File: src/rtl/tt_uart_pkg.sv
// Shared types and constants for the UART echo design: FSM state encodings,
// the receive bit-counter width and the bit positions of the status byte.
package tt_uart_pkg;

  typedef enum logic [1:0] {
    RX_IDLE  = 2'd0,
    RX_START = 2'd1,
    RX_DATA  = 2'd2,
    RX_STOP  = 2'd3
  } rx_state_t;

  typedef enum logic [1:0] {
    TX_IDLE  = 2'd0,
    TX_START = 2'd1,
    TX_DATA  = 2'd2,
    TX_STOP  = 2'd3
  } tx_state_t;

  // Indexes the 8 data bits of a frame.
  localparam int BIT_CNT_W = 3;

  // Status byte layout on uo_out.
  localparam int UO_EMPTY   = 0;
  localparam int UO_FULL    = 1;
  localparam int UO_FERR    = 2;
  localparam int UO_OVF     = 3;
  localparam int UO_TXD     = 4;
  localparam int UO_TX_BUSY = 5;
  localparam int UO_RX_BUSY = 6;

  // Reload value for a down-counter that must expire after n cycles.
  function automatic int cnt_reload(input int n);
    return n - 1;
  endfunction

endpackage

File: src/rtl/tt_um_uart_echo_rx.sv
// 8N1 UART receiver: two-flop synchroniser on the serial line, start-bit
// qualification at half a bit, eight LSB-first data samples and a stop-bit
// check. Emits a one-cycle valid pulse for a good byte or a one-cycle
// frame_err pulse for a bad stop bit.
//
// state    | meaning
// ---------+-------------------------------------------------------------
// RX_IDLE  | line idle, waiting for a 1->0 edge on the synchronised line
// RX_START | half-bit wait, then confirm the start bit is still low
// RX_DATA  | sample one data bit every CLKS_PER_BIT cycles, LSB first
// RX_STOP  | one bit later, check the stop bit and report the result
module uart_rx
  import tt_uart_pkg::*;
#(
  parameter int CLKS_PER_BIT = 104
) (
  input  logic       clk,
  input  logic       rst_n,
  input  logic       rxd,
  output logic [7:0] data,
  output logic       valid,
  output logic       frame_err,
  output logic       busy
);

  localparam int CNT_W = $clog2(CLKS_PER_BIT);
  localparam logic [CNT_W-1:0] BIT_LAST  = CNT_W'(cnt_reload(CLKS_PER_BIT));
  localparam logic [CNT_W-1:0] HALF_LAST = CNT_W'(cnt_reload(CLKS_PER_BIT / 2));

  logic                 rx_meta;
  logic                 rx_sync;
  logic                 rx_prev;
  rx_state_t            state;
  logic [CNT_W-1:0]     cnt;
  logic [BIT_CNT_W-1:0] bit_idx;
  logic [7:0]           shreg;

  // Synchronise the asynchronous line; idle level is high so reset to 1.
  // rx_prev holds the previous synchronised value for edge detection.
  always_ff @(posedge clk or negedge rst_n) begin
    if (!rst_n) begin
      rx_meta <= 1'b1;
      rx_sync <= 1'b1;
      rx_prev <= 1'b1;
    end else begin
      rx_meta <= rxd;
      rx_sync <= rx_meta;
      rx_prev <= rx_sync;
    end
  end

  // Receive state machine with a down-counting bit timer.
  always_ff @(posedge clk or negedge rst_n) begin
    if (!rst_n) begin
      state     <= RX_IDLE;
      cnt       <= '0;
      bit_idx   <= '0;
      shreg     <= '0;
      valid     <= 1'b0;
      frame_err <= 1'b0;
    end else begin
      valid     <= 1'b0;
      frame_err <= 1'b0;
      case (state)
        RX_IDLE: begin
          // Requiring a 1->0 edge means a line stuck low after a framing
          // error is ignored until it has returned high.
          if (rx_prev && !rx_sync) begin
            state <= RX_START;
            cnt   <= HALF_LAST;
          end
        end
        RX_START: begin
          if (cnt == '0) begin
            if (rx_sync) begin
              state <= RX_IDLE;
            end else begin
              state   <= RX_DATA;
              cnt     <= BIT_LAST;
              bit_idx <= '0;
            end
          end else begin
            cnt <= cnt - 1'b1;
          end
        end
        RX_DATA: begin
          if (cnt == '0) begin
            shreg <= {rx_sync, shreg[7:1]};
            cnt   <= BIT_LAST;
            if (bit_idx == BIT_CNT_W'(7)) begin
              state <= RX_STOP;
            end else begin
              bit_idx <= bit_idx + 1'b1;
            end
          end else begin
            cnt <= cnt - 1'b1;
          end
        end
        RX_STOP: begin
          if (cnt == '0) begin
            state <= RX_IDLE;
            if (rx_sync) begin
              valid <= 1'b1;
            end else begin
              frame_err <= 1'b1;
            end
          end else begin
            cnt <= cnt - 1'b1;
          end
        end
        default: state <= RX_IDLE;
      endcase
    end
  end

  // The shift register only moves in RX_DATA, so it is stable while valid.
  assign data = shreg;
  assign busy = (state != RX_IDLE);

endmodule

File: src/rtl/tt_um_uart_echo.sv
// UART echo user project: bytes received on ui_in[3] are queued in a small
// FIFO and retransmitted on uo_out[4]. The last good byte is shown on
// uio_out; sticky error flags and live status are shown on uo_out.
//
// state    | meaning
// ---------+-------------------------------------------------------------
// TX_IDLE  | line high; pop the FIFO head when one is waiting
// TX_START | drive the start bit (0) for one bit time
// TX_DATA  | drive 8 data bits LSB first, one bit time each
// TX_STOP  | drive the stop bit (1) for one bit time, then idle
module tt_um_uart_echo
  import tt_uart_pkg::*;
#(
  parameter int CLKS_PER_BIT = 104,
  parameter int FIFO_DEPTH   = 4
) (
  input  logic       clk,
  input  logic       rst_n,
  input  logic       ena,
  input  logic [7:0] ui_in,
  output logic [7:0] uo_out,
  input  logic [7:0] uio_in,
  output logic [7:0] uio_out,
  output logic [7:0] uio_oe
);

  // FIFO_DEPTH must be a power of two of at least 2 so the pointer wrap
  // and the extra full/empty bit work out.
  localparam int AW    = $clog2(FIFO_DEPTH);
  localparam int CNT_W = $clog2(CLKS_PER_BIT);
  localparam logic [CNT_W-1:0] BIT_LAST = CNT_W'(cnt_reload(CLKS_PER_BIT));

  logic [7:0] rx_data;
  logic       rx_valid;
  logic       rx_ferr;
  logic       rx_busy;

  logic       clr_meta;
  logic       clr_sync;
  logic       frame_err;
  logic       overflow;
  logic [7:0] last_byte;

  logic [7:0] mem [FIFO_DEPTH];
  logic [AW:0] wr_ptr;
  logic [AW:0] rd_ptr;
  logic       fifo_empty;
  logic       fifo_full;
  logic       push;
  logic       pop;
  logic       drop;
  logic [7:0] pop_data;

  tx_state_t            tx_state;
  logic [CNT_W-1:0]     tx_cnt;
  logic [BIT_CNT_W-1:0] tx_bit;
  logic [7:0]           tx_shreg;
  logic                 txd;
  logic                 tx_busy;

  logic unused_inputs;
  assign unused_inputs = &{1'b0, ena, ui_in[7:4], ui_in[2:1], uio_in};

  uart_rx #(
    .CLKS_PER_BIT(CLKS_PER_BIT)
  ) u_rx (
    .clk      (clk),
    .rst_n    (rst_n),
    .rxd      (ui_in[3]),
    .data     (rx_data),
    .valid    (rx_valid),
    .frame_err(rx_ferr),
    .busy     (rx_busy)
  );

  // Synchronise the flag-clear request.
  always_ff @(posedge clk or negedge rst_n) begin
    if (!rst_n) begin
      clr_meta <= 1'b0;
      clr_sync <= 1'b0;
    end else begin
      clr_meta <= ui_in[0];
      clr_sync <= clr_meta;
    end
  end

  // FIFO status from the extra pointer bit. A pop in the same cycle frees
  // the slot the push needs, so a full FIFO still accepts that byte.
  always_comb begin
    fifo_empty = (wr_ptr == rd_ptr);
    fifo_full  = (wr_ptr[AW] != rd_ptr[AW]) &&
                 (wr_ptr[AW-1:0] == rd_ptr[AW-1:0]);
    pop        = (tx_state == TX_IDLE) && !fifo_empty;
    push       = rx_valid && (!fifo_full || pop);
    drop       = rx_valid && fifo_full && !pop;
    pop_data   = mem[rd_ptr[AW-1:0]];
  end

  // FIFO storage and pointers; contents are discarded on reset.
  always_ff @(posedge clk or negedge rst_n) begin
    if (!rst_n) begin
      wr_ptr <= '0;
      rd_ptr <= '0;
      for (int i = 0; i < FIFO_DEPTH; i++) begin
        mem[i] <= '0;
      end
    end else begin
      if (push) begin
        mem[wr_ptr[AW-1:0]] <= rx_data;
        wr_ptr              <= wr_ptr + 1'b1;
      end
      if (pop) begin
        rd_ptr <= rd_ptr + 1'b1;
      end
    end
  end

  // Sticky error flags and last-byte display; a new error beats a clear.
  always_ff @(posedge clk or negedge rst_n) begin
    if (!rst_n) begin
      frame_err <= 1'b0;
      overflow  <= 1'b0;
      last_byte <= '0;
    end else begin
      if (rx_ferr) begin
        frame_err <= 1'b1;
      end else if (clr_sync) begin
        frame_err <= 1'b0;
      end
      if (drop) begin
        overflow <= 1'b1;
      end else if (clr_sync) begin
        overflow <= 1'b0;
      end
      if (rx_valid) begin
        last_byte <= rx_data;
      end
    end
  end

  // Transmit state machine. txd is registered from the current state, so
  // it trails the state by one cycle uniformly and every bit lasts exactly
  // CLKS_PER_BIT cycles; the pop cycle in TX_IDLE gives the single idle
  // cycle between back-to-back frames.
  always_ff @(posedge clk or negedge rst_n) begin
    if (!rst_n) begin
      tx_state <= TX_IDLE;
      tx_cnt   <= '0;
      tx_bit   <= '0;
      tx_shreg <= '0;
      txd      <= 1'b1;
    end else begin
      case (tx_state)
        TX_START: txd <= 1'b0;
        TX_DATA:  txd <= tx_shreg[0];
        default:  txd <= 1'b1;
      endcase
      case (tx_state)
        TX_IDLE: begin
          if (pop) begin
            tx_shreg <= pop_data;
            tx_cnt   <= BIT_LAST;
            tx_state <= TX_START;
          end
        end
        TX_START: begin
          if (tx_cnt == '0) begin
            tx_cnt   <= BIT_LAST;
            tx_bit   <= '0;
            tx_state <= TX_DATA;
          end else begin
            tx_cnt <= tx_cnt - 1'b1;
          end
        end
        TX_DATA: begin
          if (tx_cnt == '0) begin
            tx_cnt   <= BIT_LAST;
            tx_shreg <= {1'b0, tx_shreg[7:1]};
            if (tx_bit == BIT_CNT_W'(7)) begin
              tx_state <= TX_STOP;
            end else begin
              tx_bit <= tx_bit + 1'b1;
            end
          end else begin
            tx_cnt <= tx_cnt - 1'b1;
          end
        end
        TX_STOP: begin
          if (tx_cnt == '0) begin
            tx_state <= TX_IDLE;
          end else begin
            tx_cnt <= tx_cnt - 1'b1;
          end
        end
        default: tx_state <= TX_IDLE;
      endcase
    end
  end

  assign tx_busy = (tx_state != TX_IDLE);

  // Status byte assembly.
  always_comb begin
    uo_out             = '0;
    uo_out[UO_EMPTY]   = fifo_empty;
    uo_out[UO_FULL]    = fifo_full;
    uo_out[UO_FERR]    = frame_err;
    uo_out[UO_OVF]     = overflow;
    uo_out[UO_TXD]     = txd;
    uo_out[UO_TX_BUSY] = tx_busy;
    uo_out[UO_RX_BUSY] = rx_busy;
  end

  assign uio_out = last_byte;
  assign uio_oe  = 8'hFF;

endmodule

File: config.mk
export PLATFORM = ihp-sg13g2
export DESIGN_NAME = tt_um_uart_echo
export DESIGN_NICKNAME = d
export VERILOG_FILES = /design/src/rtl/tt_uart_pkg.sv /design/src/rtl/tt_um_uart_echo_rx.sv /design/src/rtl/tt_um_uart_echo.sv
export SDC_FILE = /design/constraint.sdc
export NUM_CORES = 1
export LEC_CHECK = 0
export BUFFER_PORTS_ARGS = -buffer_cell sg13g2_buf_2
export CORE_MARGIN = 20
export CORE_UTILIZATION = 59
export DETAILED_ROUTE_END_ITERATION = 12
export PLACE_DENSITY = 0.81
export SLEW_MARGIN = 30
export SYNTH_ARGS = -nofsm -noshare
export SYNTH_HDL_FRONTEND = slang
export SYNTH_HIERARCHICAL = 1
export SYNTH_SLANG_ARGS = --single-unit
File: constraint.sdc
create_clock -name clk -period 1.6 [get_ports clk]
set_clock_uncertainty 0.2 [all_clocks]
set_input_delay 0.16 -clock clk [delete_from_list [all_inputs] [get_ports clk]]
set_output_delay 0.16 -clock clk [all_outputs]
set_load 0.03 [all_outputs]
---- Yosys cells after proc, flatten, opt, wreduce, memory -nomap -nowiden ----
Cells that the tools add are included.
Widths: inputs -> output; s select.
storage, ports and cells
  memory bits (writable) .................. 0
  output and inout port bits .............. 24
  input bits .............................. 19
  flip-flop bits (word level) ............. 96
  bits in latches ......................... 0
  memories ................................ 0
  memory bits (read-only) ................. 0
cells by class
  div/mod/pow operators ................... 0
  mux-type cells .......................... 51
  bitwise logic cells ..................... 2
  shifts and indexed selects .............. 0
  $add $sub $neg .......................... 6
  multipliers ............................. 0
  reduce and logical (&&, ||, !) cells .... 32
  eq/ne operators ......................... 27
  magnitude comparators ................... 3
operators by type and width
  kind                 number
  $mux 7               8
  $mux 8               5
  $bwmux 32            1
  $pmux 7 s4           1
  $mux 2               11
  $mux 3               7
  $pmux 7 s3           1
  $ne 2x2->1 const B   10
  $bmux 8 s2           1
  $demux 8 s2          1
  $pmux 2 s4           2
  $pmux 8 s2           1
  $reduce_and 5->1     3
  $logic_not 7->1      2
  $reduce_bool 2->1    7
  $sub 7x1->7 const B  2
  $add 3x1->3 const B  4
  $pmux 3 s2           2
  $ne 2x1->1 const B   5
  $mux 1               9
  $eq 2x2->1 const B   4
  $logic_and 1x1->1    7
  $eq 3x3->1 const B   2
  $ge 3x3->1 const B   2
  15 further kinds     23

---- Longest topological paths before layout ----
  depth in word-level cells ............... 6
  gate-level depth with buffers ........... 7
  mapped depth without buffers ............ 5

---- Hierarchy ----
The synthesis kept the hierarchy.
modules (own cells, without submodules)
  module           cells each  area each (um^2)  instances
  tt_um_uart_echo  262         6040.1            1
  uart_rx          110         2131.9            1

---- Least setup slack after synthesis ----
Ideal clock, no wire load.
  path kind ............................... flip-flop to flip-flop
  start point ............................. register wr_ptr[0]
  end point ............................... register mem[10] (netlist bit)
  clock period less this slack ............ 1.355 ns
  data arrival time ....................... 1.033 ns
  path buffers ............................ 1
  path slack .............................. 0.245 ns
  library setup time ...................... 0.122 ns
  stages on the path, launching flop included .. 6
  required time ........................... 1.278 ns
  path through ............................ dfrbpq_1 -> xnor2_1 -> nand4_1 -> nand4_1 -> buf_4 -> mux2_1
on the way
  longest elaborated chain between the ends .. 6
RTL lines
  what                                                                   line                    RTL
  start: declaration                                                     tt_um_uart_echo.sv:45   logic [AW:0] wr_ptr;
  start signal: assignment                                               tt_um_uart_echo.sv:110  wr_ptr <= wr_ptr + 1'b1;
  $not 2->3 (implied by the code)                                        tt_um_uart_echo.sv:109  mem[wr_ptr[AW-1:0]] <= rx_data;
  $ge 3x3->1 (implied by the code) / $lt 3x1->1 (equally long branches)  tt_um_uart_echo.sv:109
  $logic_and 1x1->1 (implied by the code)                                tt_um_uart_echo.sv:109
  $mux 8 (implied by the code)                                           tt_um_uart_echo.sv:109
  $demux 8 s2                                                            tt_um_uart_echo.sv:109
  $bwmux 32                                                              tt_um_uart_echo.sv:109
  end signal: indexed assignment                                         tt_um_uart_echo.sv:109
  end: declaration                                                       tt_um_uart_echo.sv:44   logic [7:0] mem [FIFO_DEPTH];
Parallel ways exist; a longest one is shown, timed or not.
A chain may end at the register's enable or synchronous reset.

---- Worst setup path after layout ----
  start point ............................. register rd_ptr[0]
  end point ............................... register tx_shreg[0]
on the way
  longest elaborated chain between the ends .. 6
RTL lines
  what                                       line                    RTL
  start: declaration                         tt_um_uart_echo.sv:46   logic [AW:0] rd_ptr;
  start signal: assignment                   tt_um_uart_echo.sv:113  rd_ptr <= rd_ptr + 1'b1;
  $not 2->3 (implied by the code)            tt_um_uart_echo.sv:96   pop_data = mem[rd_ptr[AW-1:0]];
  $bmux 8 s2                                 tt_um_uart_echo.sv:96
  $mux 8 (implied by the code) (2 in a row)  tt_um_uart_echo.sv:96
  $mux 8                                     tt_um_uart_echo.sv:160  if (pop) begin
  $pmux 8 s2                                 tt_um_uart_echo.sv:158  case (tx_state)
  end signal: assignment                     tt_um_uart_echo.sv:161  tx_shreg <= pop_data;
  end signal: assignment                     tt_um_uart_echo.sv:178  tx_shreg <= {1'b0, tx_shreg[7:1]};
  end: declaration                           tt_um_uart_echo.sv:57   logic [7:0] tx_shreg;
Parallel ways exist; a longest one is shown, timed or not. The select of a mux whose other input is x is not followed.

==> key figures <==
Power and ir drop
  • Power Dens Cells: 702 nW/um^2
  • Combinational share of power: 18.5%
  • Peak supply drop: 6.02 mV
  • Clk pwr share: 20.8%
  • Leakage: 333 nW
  • Int Power: 4.94 mW
  • Seq pwr share: 60.7%
  • Sw Pwr: 1.32 mW
  • Sw frac: 21.1%

Placement
  • Gp weighted congestion: 0.492
  • IO buf count: 18
  • DP Cell Count: 406
  • HPWL after DPL: 8120 um
  • Place WS: -0.0399 ns

Logic synthesis
  • Yosys warns: 4
  • Ys flop type: dfrbpq_1
  • Post-Syn Instances: 372
  • Yosys reg bits: 96
  • Mean Syn Cell Area: 22.0 um^2
  • Post-synthesis sequential area ratio: 57.5%
  • Yosys cell types: 40
  • Cell Area, Synth: 8170 um^2

Clock tree
  • Total CTS buffers: 17
  • CTS clk-pin slew, worst paths: 0.03 ns
  • Max clock buf depth: 2
  • Root Driver: buf_4
  • H-tree Lvls: 4
  • CTS tree: done
  • Clock latency on the worst-skew pair: 0.33 ns
  • Number of clock sinks: 96

Cells and area
  • Antenna cell count: 0
  • Finished Layout Cells: 434
  • Nets: 455
  • End-of-flow core utilization: 67.2%
  • # fillers: 573
  • Area grow syn2layout: 9.15%
  • Share of layout cells above drive strength 1: 12.4%

STA
  • Peak Freq: 664 MHz
  • Max-fanout violation count: 1
  • Crit path time final: 1.51 ns
  • Final worst-path cycle share: 94.2%
  • Worst Max-Slew Pin Slew: 0.415 ns
  • Worst setup margin: 0.0935 ns
  • Final hold viol count: 0
  • RSZ-0062 raised after global routing: no
  • Worst slew margin: 83.4%
  • Setup-failing EPs final: 0
  • Final Max Slew Viols: 0

Routing
  • Max Used Layer: Metal4
  • DRC: 0
  • Metal3 wire len: 5010 um
  • Wire per inst: 26.5 um
  • Vias: 2837
  • Initial drt markers: 116
  • DRT Wirelength: 11500 um
  • Wl on Metal2: 6390 um
  • First-pass DRT Iterations: 4
  • Remaining antenna violation count after routing: 0
  • Vias/cell: 6.54
  • Metal4 wire len: 90 um

Die
  • Die Y: 158 um
  • I/O Pins: 43
  • Total core area: 13300 um^2
  • Die width: 158 um
  • N_taps: 0
  • Starting Density: 61.5%
  • # rows: 30
  • Die area: 24900 um^2

Setup path
  • CP Capture Type: flip-flop
  • CP Class: reg2reg
  • Worst R2R Path Depth: 4
  • Crit Path Max Fanout: 8
  • Req. time, crit path: 1.62 ns
  • Reg2reg end: tx_shreg[0]$_DFFE_PN0P_
  • Critical Path AT: 1.52 ns
  • Internal reg-to-reg setup slack: 0.09 ns
  • Crit path launch type: flip-flop
  • R2R Path Start: rd_ptr[0]$_DFFE_PN0P_

Global routing
  • Initial antenna violation count: 0
  • Gr ovfl total: 0
  • Largest net degree at the start of global routing: 17
  • Total GRT Usage: 6.63%
  • Vias in the first global route: 3024
  • First-pass GRT wire length: 18700 um

Run status
  • Status: complete, but fails checks
  • Failing checks: max-fanout violations

Job
  • Maxcap violations: 0

Worst hold path
  • Worst Hold Launch: u_rx/frame_err$_DFF_PN0_
  • Worst Hold Path EP: frame_err$_DFFE_PN0P_
  • Hold crit path type: reg2reg
  • Hold Path Stages: 1
[flip-flops by register name, indices dropped and copies added, names as in the netlist, 2 cells and up]
name,flops
mem,32
rd_ptr,3
tx_bit,3
tx_cnt,7
tx_shreg,8
tx_state,2
u_rx/bit_idx,3
u_rx/cnt,7
u_rx/data,8
u_rx/state,2
uio_out,8
wr_ptr,3
[power by group through the flow]
stage	Sequential (mW)	Combinational [mW]	Clock, mW
5_1_grt	3.83	1.27	1.42
3_3_place_gp	3.82	1.10	0
2_1_floorplan	3.77	0.945	0
3_5_place_dp	3.83	1.12	0
4_1_cts	3.80	1.15	1.33
6_report	3.80	1.16	1.30
[cell usage in the layout (no fill, tap or decap), drive strengths merged]
cell type    synthesis  routed
nand2b               6       6
buf                 32      82
and3                 2       2
nand4                8       8
a221oi               4       4
a22oi                1       1
nor4                 3       3
mux4                 8       8
a21o                 6       6
inv                 16      16
nor3                 8       8
tielo                1       1
nor2b                4       4
tiehi                1       8
nand2               18      18
and4                 3       3
and2                 5       5
or3                  2       2
mux2                64      64
nand3               13      13
dlygate4sd3          0       5
xor2                 2       2
xnor2                9       9
a21oi               11      11
dfrbpq              96      96
o21ai               32      32
nand3b               5       5
or2                  2       2
or4                  1       1
nor2                 9       9
[worst max-delay path by stage]
stage,start,to,cells past startpoint
final,rd_ptr[0]$_DFFE_PN0P_,tx_shreg[0]$_DFFE_PN0P_,4
after global routing,wr_ptr[1]$_DFFE_PN0P_,mem[6]$_DFFE_PN0P_,6
after detailed placement,wr_ptr[1]$_DFFE_PN0P_,mem[24]$_DFFE_PN0P_,4
after CTS,tx_cnt[0]$_DFFE_PN0P_,tx_shreg[6]$_DFFE_PN0P_,4
after floorplan,wr_ptr[0]$_DFFE_PN0P_,mem[10]$_DFFE_PN0P_,5
after global placement,wr_ptr[1]$_DFFE_PN0P_,mem[8]$_DFFE_PN0P_,4
[Yosys cell counts (6+ instances only)]
cell      number  area share (%)
nand4_1        8             1.1
nor2_1         7            0.62
nand2_1       17             1.5
mux2_1        64              14
nand2b_1       6            0.67
mux4_1         8             3.7
dfrbpq_1      96              58
o21ai_1       32             3.6
buf_1         23             2.0
a21o_1         6            0.93
nor3_1         7            0.78
nand3_1       13             1.4
xnor2_1        9             1.6
inv_1         14            0.93
a21oi_1       10             1.1
[through the flow]
step | setup TNS, ns | hold slack [ns] | total power, mW | area (um^2)
floorplan | 0 | -0.0164 | 4.72 | 8220
global placement | -0.101 | -0.0140 | 4.92 | 8380
detailed placement | -0.533 | -0.0123 | 4.96 | 8380
CTS | 0 | 0.00463 | 6.28 | 8870
global route | 0 | 0.0720 | 6.52 | 8920
finish | 0 | 0.0753 | 6.26 | 8920
[logic make-up (layout without fill, tap and decap cells)]
group / after synthesis / after routing / share of synthesized area, %
multiplexers: 72 / 72 / 17.9
AND/OR/NAND/NOR: 89 / 89 / 10.7
AO/OA/AOI/OAI: 54 / 54 / 6.62
other: 2 / 9 / 0.178
flip-flops: 96 / 96 / 57.5
XOR/XNOR: 11 / 11 / 1.95
buffers and inverters: 48 / 103 / 5.06
[cell type report]
class	count	area, um^2	share of cell area, %
sequential	96	4700	52.7
multi-input combinational	226	3040	34.1
timing repair buffer	70	622	6.98
clock buffer	17	392	4.39
inverter	16	94.3	1.06
tie	9	65.3	0.732
[timing repair]
item	CTS	global route
setup buffers	3	3
gates resized for setup	0	1
hold buffers	4	1
pin swaps	2	1
setup endpoints to repair	17	15
endpoints found under the hold margin	13	1
[routing by layer]
metal	GRT usage, %	up-vias
Metal5	0	-
Metal4	0	0
Metal3	10.6	27
Metal2	16.7	1303
Metal1	-	1507
[critical path: stages, from the launching register on]
cell	delay (ns)
dfrbpq_1	0.24
buf_1	0.37
mux4_1	0.34
mux2_1	0.13
mux2_1	0.11
Power figures use the tool's default switching activity.
